File: src/rtl/io_arbiter_rr.sv
// io_arbiter_rr: round-robin N-channel arbiter with registered valid/ready output stage and hold watchdog
module io_arbiter_rr #(
  parameter int NUM_CH = 2,
  parameter int DATA_W = 32,
  parameter int ADDR_W = 32,
  parameter int TO_CYC = 255,
  localparam int CH_W = (NUM_CH > 1) ? $clog2(NUM_CH) : 1
) (
  input  logic                     clk,
  input  logic                     rst_n,
  input  logic [NUM_CH-1:0]        req,
  input  logic [NUM_CH*DATA_W-1:0] datos_in,
  input  logic [NUM_CH*ADDR_W-1:0] dir_in,
  output logic [NUM_CH-1:0]        ack,
  output logic [DATA_W-1:0]        datos_out,
  output logic [ADDR_W-1:0]        dir_out,
  output logic [CH_W-1:0]          ch_id,
  output logic                     out_valid,
  input  logic                     out_ready,
  output logic                     estado_in,
  output logic                     busy,
  output logic                     to_err
);
  localparam int CNT_W = (TO_CYC > 1) ? $clog2(TO_CYC) : 1;
  localparam int TO_M1 = (TO_CYC > 0) ? TO_CYC - 1 : 0;
  typedef enum logic {IDLE, HOLD} state_t;
  state_t state;
  logic [CH_W-1:0] last, grant;
  logic [CNT_W-1:0] cnt;
  logic [DATA_W-1:0] d_sel;
  logic [ADDR_W-1:0] a_sel;
  logic found;
  assign estado_in = |req;
  always_comb begin
    grant = '0;
    found = 1'b0;
    d_sel = '0;
    a_sel = '0;
    for (int i = 1; i <= NUM_CH; i++)
      if (!found && req[CH_W'((int'(last) + i) % NUM_CH)]) begin
        grant = CH_W'((int'(last) + i) % NUM_CH);
        found = 1'b1;
      end
    for (int i = 0; i < NUM_CH; i++)
      if (grant == CH_W'(i)) begin
        d_sel = datos_in[i*DATA_W +: DATA_W];
        a_sel = dir_in[i*ADDR_W +: ADDR_W];
      end
  end
  always_ff @(posedge clk or negedge rst_n)
    if (!rst_n) begin
      state     <= IDLE;
      last      <= CH_W'(NUM_CH - 1);
      cnt       <= '0;
      ack       <= '0;
      datos_out <= '0;
      dir_out   <= '0;
      ch_id     <= '0;
      out_valid <= 1'b0;
      busy      <= 1'b0;
      to_err    <= 1'b0;
    end else begin
      ack    <= '0;
      to_err <= 1'b0;
      if (state == IDLE) begin
        if (found) begin
          datos_out <= d_sel;
          dir_out   <= a_sel;
          ch_id     <= grant;
          out_valid <= 1'b1;
          busy      <= 1'b1;
          cnt       <= '0;
          state     <= HOLD;
        end
      end else if (out_ready) begin
        ack[ch_id] <= 1'b1;
        out_valid  <= 1'b0;
        busy       <= 1'b0;
        last       <= ch_id;
        state      <= IDLE;
      end else if (TO_CYC > 0 && cnt == CNT_W'(TO_M1)) begin
        to_err    <= 1'b1;
        out_valid <= 1'b0;
        busy      <= 1'b0;
        last      <= ch_id;
        state     <= IDLE;
      end else
        cnt <= cnt + 1'b1;
    end
endmodule

File: config.mk
export PLATFORM = asap7
export DESIGN_NAME = io_arbiter_rr
export DESIGN_NICKNAME = d
export VERILOG_FILES = /design/src/rtl/io_arbiter_rr.sv
export SDC_FILE = /design/constraint.sdc
export NUM_CORES = 1
export LEC_CHECK = 0
export ABC_CLOCK_PERIOD_IN_PS = 180
export BUFFER_PORTS_ARGS = -buffer_cell BUFx2_ASAP7_75t_R
export CAP_MARGIN = 20
export CORE_ASPECT_RATIO = 0.8
export CORE_UTILIZATION = 45
export CORNER = BC
export CTS_BUF_LIST = BUFx16f_ASAP7_75t_R
export CTS_CLUSTER_SIZE = 40
export DETAILED_ROUTE_END_ITERATION = 12
export PLACE_DENSITY = 0.78
export SLEW_MARGIN = 20
export SYNTH_ARGS = -nofsm -noshare
export SYNTH_HDL_FRONTEND = slang
export SYNTH_SLANG_ARGS = --single-unit
File: constraint.sdc
# times in ps, capacitances in fF
create_clock -name clk -period 180 [get_ports clk]
set_clock_uncertainty 5 [all_clocks]
set_input_delay 0 -clock clk [delete_from_list [all_inputs] [get_ports clk]]
set_output_delay 0 -clock clk [all_outputs]
set_load 3 [all_outputs]
==> results list, run 1 <==
- Count of inserted antenna diode cells: 0
- Nature of the critical path endpoint: register
- TritonCTS clock tree: done
- Summing the areas of all and, or, nand and nor instances in the mapped netlist gives 12.90% of the synthesized area.
* Asr flop ratio synth: 100.0%
- Share of synthesized area occupied by flip-flops and latches: 46.42%
- Sink count of the clock tree: 79
* Cell area after synthesis: 64.52 sq um
* Number of detailed-routing iterations run before antenna repair: 4
* Slew at the pin with the worst max-slew slack: 62.45 ps
* Power density cells: 31110 nW/um^2
- The detailed router placed 6710 vias in this run.
* Top cells by area in the synthesized netlist: DFFASRHQNx1, OA211x2, AOI21x1
- Number of buffers created by CTS: 9
- Synthesis handed over a netlist of 499 instances.
- Final setup margin: -8.255 ps
- Layout overhead on the synthesized area: 67.66%
* Starting density of the core: 45.94%
- First-pass GRT wire length: 2872 um
- Largest driver fanout on the critical path: 8
- Outcome: complete, but fails checks
- Highest-count cells in the layout ignoring fill and taps: BUFx2, INVx1, DFFASRHQNx1, TIEHIx1, OA211x2
- Fraction of synthesized cell area in xor and xnor cells: 0%
* Critical path arrival: 205 ps
* Period Utilization, post-route: 104.6%
- Clock slew at the register clock pins of the worst setup and hold paths: 8 ps
- Yosys warnings: 1
- The setup path with the least slack is of type reg2reg.
- Global routing used 11.27% of the available tracks across all layers.
- Final hold violation count: 1
* Via count of the first global-routing pass: 6288
* IO Pins: 204
- Of the total power, the clock network draws 21.9%.
* Psw: 1.257 mW
- The die is 15.39 um wide.
- Maximum number of pins on one net before global-route repair: 41
- Pins over their slew limit: 0
- Placement row count: 39
- Net count reported at finish: 1180
* Switching power share of the total: 37.35%
* Setup repair after global routing missed its margin: true
- After legalization and detailed placement, the total HPWL measured 1214 um.
* Setup violators final: 6
* Top cell type's share of synthesized area: 46.42%
- In this run the tool buffered the top-level ports with 203 buffer cells.
- Number of DRC markers after the initial detailed-route iteration: 123
* Number of nets still failing antenna checks after routing: 0
- Wire length per cell after detailed routing: 1.738 um
* Detailed Route WL: 1962 um
* Area of the die: 195.6 sq um
* Most common cell after layout, fill and taps aside: BUFx2
- Violations in the final reports: negative hold slack, negative setup slack
- Area of the core: 140.4 sq um
- By area, the combinational part of the netlist is dominated by compound AO/OA/AOI/OAI gates.
- Overflow after GRT: 0
- Cells fill 77.02% of the core in the end.
- Final cell count without fillers: 1129
* Fraction of layout instances using a drive strength above 1: 55.95%
* Worst-case clock buffer depth: 2
- The synthesized netlist contains 24 unique library cells.
- VDD sags by at most 12.09 mV.
- Lkg Pwr: 57.77 nW
- In this run, flip-flops and latches consume 32.6% of the power.
- Avg Synthesized Cell Area: 0.1293 sq um
- Worst EP required: 196 ps
- Counting flops and latches in the post-synthesis netlist gives 79.
- DR DRC count: 0
- On the final layout, the worst hold slack is -0.4350 ps.
- DR vias/cell: 5.943
- Measured against its own limit, the worst slew margin works out to 80.48%.
- Among all flip-flop cells after synthesis, the most frequent one is DFFASRHQNx1.
- The internal power of the cells totals 2.108 mW.
- Critical Path Start Type: register
* Total of max-cap violations: 0
- The synthesized netlist devotes 26.89% of its cell area to compound gates.
* Highest attainable clock frequency: 5312 MHz
- Clock Latency Late Sink: 37 ps
* Cell taking the most area after synthesis: DFFASRHQNx1
* Min cycle time layout: 188.3 ps
* Weighted congestion reported at the end of routability-driven placement: 0.5754
* Die outline height: 12.71 um
* Combinational Power Share: 45.5%
- The clock tree synthesis step divided the H-tree into 3 levels.
* Placed Cells: 854
- Master cell of the clock root buffer: BUFx16f
- Type of the tightest min-delay check: in2reg
- Adder and majority cell fraction of the synthesized area: 0%
## per-stage QoR
stage / power, mW / TNS (ps) / setup WS [ps] / instance area, sq um
final: 3.365 / -41.48 / -8.255 / 108.2
after CTS: 3.293 / -35.41 / -6.609 / 102.0
after detailed placement: 2.424 / -22.91 / -4.571 / 85.83
after global placement: 2.405 / -2.359 / -0.7697 / 85.83
after floorplan: 1.975 / -46.51 / -9.236 / 67.93
after global routing: 3.468 / -61.92 / -12.98 / 108.2
## power groups by stage
stage,sequential (mW),clock (mW),combinational (mW)
floorplan,1.08,0,0.892
global placement,1.10,0,1.31
detailed placement,1.10,0,1.32
CTS,1.09,0.743,1.46
global route,1.11,0.763,1.60
finish,1.10,0.737,1.53
## sequential cells by signal, summed over array words and instances (netlist names)
signal / flops
ack: 2
busy: 1
ch_id: 1
cnt: 8
datos_out: 32
dir_out: 32
last: 1
state: 1
to_err: 1
## final timing paths
kind,start,endpoint,slack [ps],cells past startpoint
min in group asynchronous,rst_n,datos_out[22],10,5
max,cnt[3],cnt[5],-8,4
min reg2reg,datos_out[19],datos_out[19],34,1
max reg2reg,cnt[3],cnt[5],-8,4
max in group asynchronous,rst_n,last,117,5
min,datos_in[29],datos_out[29],-0.4,5
## cell usage after synthesis, drive strengths merged, types with 5 or more instances
master and count:
DFFASRHQN 79, OA211 67, BUF 34, AND3 6, NAND2 65, NOR2 6
AO21 7, AOI21 66, INV 144, AND2 5
## cells by family after synthesis
logic type | Yosys count
AOI/OAI and AO/OA | 148
buffers and inverters | 178
DFF | 79
other | 1
and+or+nand+nor | 93
## metal layers
metal,part of all wire [%],routed length (um),global-route usage [%]
M7,0,0,0
M6,0,0,0
M5,5.1,100,3.646
M4,13,252,4.708
M3,52,1016,23.27
M2,30,592,23.76
## layout make-up
class,count,area [sq um]
tie cells,79,3.455
clock inverters,6,0.3645
inverters,144,6.299
repair buffers,493,37.15
fillers,569,32.28
multi-input cells,241,25.79
flip-flops and latches,79,29.95
well taps,78,2.274
clock buffers,9,2.887
## timing repair
action | 4_1_cts | 5_1_grt
setup buffers | 1 | 2
hold buffers | 176 | 81
setup endpoints to repair | 6 | 19
resized for setup | 0 | 2
pin swaps | 0 | 2
endpoints found under the hold margin | 94 | 64
## critical path, cell delays in order, from the launching register on
cell and delay [ps]:
DFFASRHQNx1 42, OR4x1 32, OR5x1 37, AOI21x1 27
AO221x1 28
Note: power is estimated with default switching activity, not from simulation.
==> inputs of run 2 (changes only) <==
--- a/config.mk
+++ b/config.mk
@@ -6,14 +6,13 @@
 export NUM_CORES = 1
 export LEC_CHECK = 0
 export ABC_CLOCK_PERIOD_IN_PS = 180
-export BUFFER_PORTS_ARGS = -buffer_cell BUFx2_ASAP7_75t_R
-export CAP_MARGIN = 20
 export CORE_ASPECT_RATIO = 0.8
-export CORE_UTILIZATION = 45
+export CORE_UTILIZATION = 57
 export CORNER = BC
 export CTS_BUF_LIST = BUFx16f_ASAP7_75t_R
 export CTS_CLUSTER_SIZE = 40
 export DETAILED_ROUTE_END_ITERATION = 12
+export DONT_BUFFER_PORTS = 1
 export PLACE_DENSITY = 0.78
 export SLEW_MARGIN = 20
 export SYNTH_ARGS = -nofsm -noshare
==> results list, run 2 (synthesis results as in run 1) <==
- For the pin with the worst max-slew slack, the measured transition is 139.4 ps.
- Die boundary width: 13.89 um
* Highest attainable clock frequency: 4911 MHz
* Worst EP required: 198 ps
- Peak supply drop: 12.30 mV
- The number of placed instances, taps included, is 631.
* Maximum number of pins on one net before global-route repair: 80
* Setup violators final: 20
- Proportion of power drawn by flip-flops and latches: 33.4%
- Overall Global Routing Usage: 11.74%
- Number of nets still failing antenna checks after routing: 0
- The count of pins over their slew limit came to 0.
* Type of the setup path with the least slack: reg2reg
- Summed over all cells, the static leakage comes to 52.96 nW.
- Highest-count cells in the layout ignoring fill and taps: BUFx2, INVx1, DFFASRHQNx1, TIEHIx1, OA211x2
* Type of the tightest min-delay check: in2reg
- Count of inserted antenna diode cells: 0
- Internal Dissipation: 2.027 mW
* Switching power share of the total: 38.60%
- The largest registers in the layout are datos_out (32), dir_out (32), cnt (8).
* Overflow after GRT: 0
* Fraction of layout instances using a drive strength above 1: 48.54%
- DR vias/cell: 6.657
- Starting density of the core: 59.43%
* Min cycle time layout: 203.6 ps
- # H-tree levels: 3
* Dpl hpwl: 1006 um
- Max_slew headroom: 56.43%
* Clock Latency Late Sink: 41 ps
* Worst-case clock buffer depth: 2
- The final layout contains routed wiring with a total length of 2066 um.
- Final setup margin: -23.64 ps
* Worst hold slack across all endpoints: -13.49 ps
- In this run, CTS created clock tree buffers numbering 9.
* Most common cell after layout, fill and taps aside: BUFx2
* First-pass GRT wire length: 2433 um
- Via count of the first global-routing pass: 5060
* Setup repair after global routing missed its margin: true
- Nature of the critical path endpoint: register
- Setup Slack @ Placement: -16.36 ps
- Of the total power, combinational logic draws 43.4%.
- IO Port Bufs: 0
* Outcome: complete, but fails checks
- Power density cells: 33710 nW/um^2
- Post-route cell area: 97.95 sq um
- The clock network accounts for 23.1% of the total power.
- Area of the die: 160.0 sq um
- Summing over every cut layer, the via total after detailed routing is 6364.
- After the first detailed-routing iteration, the DRC count stood at 153.
- The analysis attributes to net switching a power of 1.275 mW.
- The pre-antenna-repair detailed-routing pass consisted of 6 iterations.
* Final hold violation count: 51
* Critical Path Start Type: register
* Fill cells: 300
* Clock slew at the register clock pins of the worst setup and hold paths: 10 ps
- Max-cap violations in this run came to 0.
* Critical path arrival: 222 ps
* Placement row count: 34
* Total placed instance area: 70.10 sq um
* Master cell of the clock root buffer: BUFx16f
- Violations in the final reports: negative hold slack, negative setup slack
* Weighted congestion reported at the end of routability-driven placement: 0.5793
* TritonCTS clock tree: done
- Area of the core: 108.6 sq um
- Wire length per cell after detailed routing: 2.161 um
- For this design, the sink count on the clock tree is 79.
* Net count reported at finish: 1016
* Largest driver fanout on the critical path: 8
* Die outline height: 11.52 um
- IO Pins: 204
- DR DRC count: 0
- The final critical path takes up 113.1% of the cycle.
* Layout overhead on the synthesized area: 51.82%
- Final cell count without fillers: 956
run 2: path summary, 6_finish.rpt:
| check | cells after the start | to | start | slack, ps |
|---|---|---|---|---|
| worst max-delay path | 4 | cnt[1] | cnt[5] | -24 |
| worst min-delay path | 4 | dir_out[21] | dir_in[53] | -13 |
| worst max register to register | 4 | cnt[1] | cnt[5] | -24 |
| worst min register to register | 1 | datos_out[28] | datos_out[28] | 34 |
| max in group asynchronous | 5 | last | rst_n | 101 |
| min in group asynchronous | 5 | datos_out[5] | rst_n | 8 |
run 2: through the flow:
step	setup TNS (ps)	hold WS (ps)	util (%)	power, mW
after floorplan	-46.51	-30.79	-	1.975
after global placement	-73.21	-19.49	64.57	2.096
after detailed placement	-106.0	-20.52	64.57	2.114
after CTS	-97.14	-32.79	77.05	3.007
after global routing	-236.7	-14.31	90.22	3.375
final	-188.6	-13.49	90.22	3.302
run 2: final cells by class:
cell class | count | area (sq um) | share of cell area [%]
Multi-Input combinational cell | 241 | 25.98 | 26.53
Timing Repair Buffer | 329 | 26.90 | 27.46
Clock inverter | 7 | 0.4811 | 0.4912
Tap cell | 68 | 1.983 | 2.024
Inverter | 144 | 6.313 | 6.445
Sequential cell | 79 | 29.95 | 30.57
Tie cell | 79 | 3.455 | 3.528
Clock buffer | 9 | 2.887 | 2.947
run 2: critical path, stage by stage, from the launching register on:
cell and delay (ps):
DFFASRHQNx1 43, OR4x1 35, OR5x2 49, AOI21x1 27
OA31x2 26
run 2: timing repair:
| action | in CTS | in global routing |
|---|---|---|
| endpoints found under the setup margin | 10 | 61 |
| gates cloned | 0 | 4 |
| setup buffers | 4 | 10 |
| pin swaps | 7 | 9 |
| hold endpoints to repair | 151 | 75 |
| hold buffers | 133 | 160 |
run 2: routing by layer:
layer	track usage (%)	up-vias	wire, um
M1	-	2255	-
M5	6.121	6	156
M7	0.1432	-	5
M2	23.66	3273	550
M4	5.419	149	273
M6	0.07831	4	1
M3	22.87	677	1079
run 2: power groups by stage:
stage,combinational (mW),clock [mW],sequential [mW]
3_3_place_gp,0.997,0,1.10
5_1_grt,1.48,0.784,1.11
6_report,1.43,0.764,1.10
4_1_cts,1.15,0.765,1.10
2_1_floorplan,0.892,0,1.08
3_5_place_dp,1.01,0,1.10
==> inputs of run 3 (changes only) <==
--- a/config.mk
+++ b/config.mk
@@ -13,7 +13,8 @@
 export CTS_CLUSTER_SIZE = 40
 export DETAILED_ROUTE_END_ITERATION = 12
 export DONT_BUFFER_PORTS = 1
-export PLACE_DENSITY = 0.78
+export GPL_ROUTABILITY_DRIVEN = 0
+export PLACE_DENSITY = 0.84
 export SLEW_MARGIN = 20
 export SYNTH_ARGS = -nofsm -noshare
 export SYNTH_HDL_FRONTEND = slang
==> results list, run 3 (synthesis results as in run 1) <==
* Cells on worst reg2reg path: 4
* Final setup margin: -5.925 ps
- Die boundary width: 13.89 um
- Summing all flip-flop and latch instances after layout gives 29.95 sq um.
- At the later pin of the worst-skew pair, clock insertion delay measures 37 ps.
* First-pass GRT wire length: 2488 um
- Area of the die: 160.0 sq um
- The smallest clock period supported by the final layout is computed as 185.9 ps.
- DR DRC count: 0
- Across every metal layer, demand over resource in global routing totals 11.94%.
- Net count reported at finish: 1011
- The flow ran to the end, but the final reports show violations.
- In this run the clock root is driven by a BUFx16f.
- For hold timing, the worst endpoint is dir_out[6].
- # H-tree levels: 3
- The multi-input combinational cells in the finished layout cover a total of 25.79 sq um.
* Worst-case clock buffer depth: 2
* Type of the setup path with the least slack: reg2reg
* Critical Path Start Type: register
- The number of antenna diodes in the final layout is 0.
- The endpoint identified for the worst register-to-register timing path is cnt[1].
- Including well taps, the total number of placed cells is 636.
* Worst EP required: 198 ps
- Max_slew headroom: 57.19%
- The startpoint identified for the worst hold timing path is dir_in[38].
- Fraction of layout instances using a drive strength above 1: 47.68%
- Wire length the detailed router placed on M2: 539 um
* Routed length on M4: 307 um
* Vias after detailed routing: 6580
* Setup tns final: -47.91 ps
- Fill cells: 310
- Number of detailed-routing iterations run before antenna repair: 4
- Total placed instance area: 70.36 sq um
- Dpl hpwl: 1036 um
- Number of buffers created by CTS: 9
* Clock slew at the register clock pins of the worst setup and hold paths: 9 ps
* Highest-count cells in the layout ignoring fill and taps: BUFx2, INVx1, DFFASRHQNx1, TIEHIx1, OA211x2
- Across all register-to-register paths, the minimum setup slack is -6 ps.
- Power spread over the standard cell area amounts to 33970 nW/um^2.
* Maximum number of pins on one net before global-route repair: 80
- TritonCTS built the clock tree.
- Setup Slack @ Placement: -3.899 ps
- Final hold violation count: 44
* DR vias/cell: 6.919
- Number of DRC markers after the initial detailed-route iteration: 175
- The finished cells cover 96.56 sq um.
- Detailed routing placed a total of 1102 um of wire on M3.
- Reg2Reg Launch Point: cnt[3]
* Area of the core: 108.6 sq um
- Type of the tightest min-delay check: in2reg
* Layout overhead on the synthesized area: 49.67%
- Placement row count: 34
* Lkg Pwr: 51.90 nW
- Wire length per cell after detailed routing: 2.267 um
* Highest attainable clock frequency: 5379 MHz
- Most common cell after layout, fill and taps aside: BUFx2
- Excluding fillers, the count of instances in the completed layout stands at 951.
- Of all nets on the critical path, the largest fanout is 8.
- Die outline height: 11.52 um
- Once the floorplan was initialized, standard cells occupied 59.43% of the core.
- Hold Path Depth: 5
* Pins over their slew limit: 0
- Clock tree synthesis found a total of 79 sinks.
* Peak supply drop: 11.05 mV
- In the final layout, the registers with the most flip-flops are datos_out (32), dir_out (32), cnt (8).
- Worst hold slack across all endpoints: -3.097 ps
- IO Port Bufs: 0
- Detailed Route WL: 2156 um
* Slew at the pin with the worst max-slew slack: 137.0 ps
- Overflow after GRT: 0
- Total of max-cap violations: 0
- STA classifies the critical path endpoint as a register.
* Violations in the final reports: negative hold slack, negative setup slack
- In this run the count of I/O pins placed on the die edge is 204.
- Setup violations remaining at the end of the flow were counted as 21.
- The via count of the first global-routing pass came to 5159.
- Setup repair after global routing missed its margin: true
- Period Utilization, post-route: 103.3%
- Critical path arrival: 204 ps
- The count of nets left with antenna violations once routing finished came out at 0.
==> run 3: how the worst max path moves through the flow <==
stage	from	endpoint	slack, ps	cells past startpoint
2_1_floorplan	cnt[6]	cnt[2]	-9	5
3_3_place_gp	cnt[3]	cnt[1]	-2	4
3_5_place_dp	cnt[5]	cnt[1]	-4	4
4_1_cts	cnt[3]	cnt[1]	-4	4
5_1_grt	cnt[3]	last	-10	5
6_report	cnt[3]	cnt[1]	-6	4
==> run 3: where the power goes <==
part | switching, mW | internal (mW)
sequential | 0.185 | 0.923
clock | 0.293 | 0.471
combinational | 0.798 | 0.610
==> run 3: layout make-up <==
type                       count  share of cell area [%]
multi-input combinational    241                   26.71
clock inverter                 7                  0.5134
tap                           68                   2.053
inverter                     144                   6.523
sequential                    79                   31.01
clock buffer                   9                   2.990
timing repair buffer         324                   26.62
tie                           79                   3.578
==> run 3: per-stage QoR <==
step / utilization [%] / total power, mW
detailed placement: 64.81 / 2.127
floorplan: - / 1.975
global route: 88.95 / 3.351
finish: 88.95 / 3.281
CTS: 77.14 / 3.006
global placement: 64.81 / 2.107
==> run 3: routing by layer <==
layer  vias up  GRT usage [%]  part of all wire, %
M1        2245              -                    -
M2        3352          24.01                   25
M4         189          4.727                   14
M7           -              0                    0
M5           0          6.689                  9.6
M3         794          23.67                   51
M6           0              0                    0
==> run 3: critical path: stages (launching register included) <==
cell         delay [ps]
DFFASRHQNx1          42
OR4x1                31
OR5x1                39
AOI21x1              27
OA31x2               28
==> run 3: timing repair <==
| item | 4_1_cts | 5_1_grt |
|---|---|---|
| endpoints found under the setup margin | 8 | 22 |
| hold buffers | 132 | 159 |
| pin swaps | 2 | 2 |
| gates cloned | 0 | 2 |
| setup buffers | 2 | 4 |
| hold endpoints to repair | 151 | 67 |
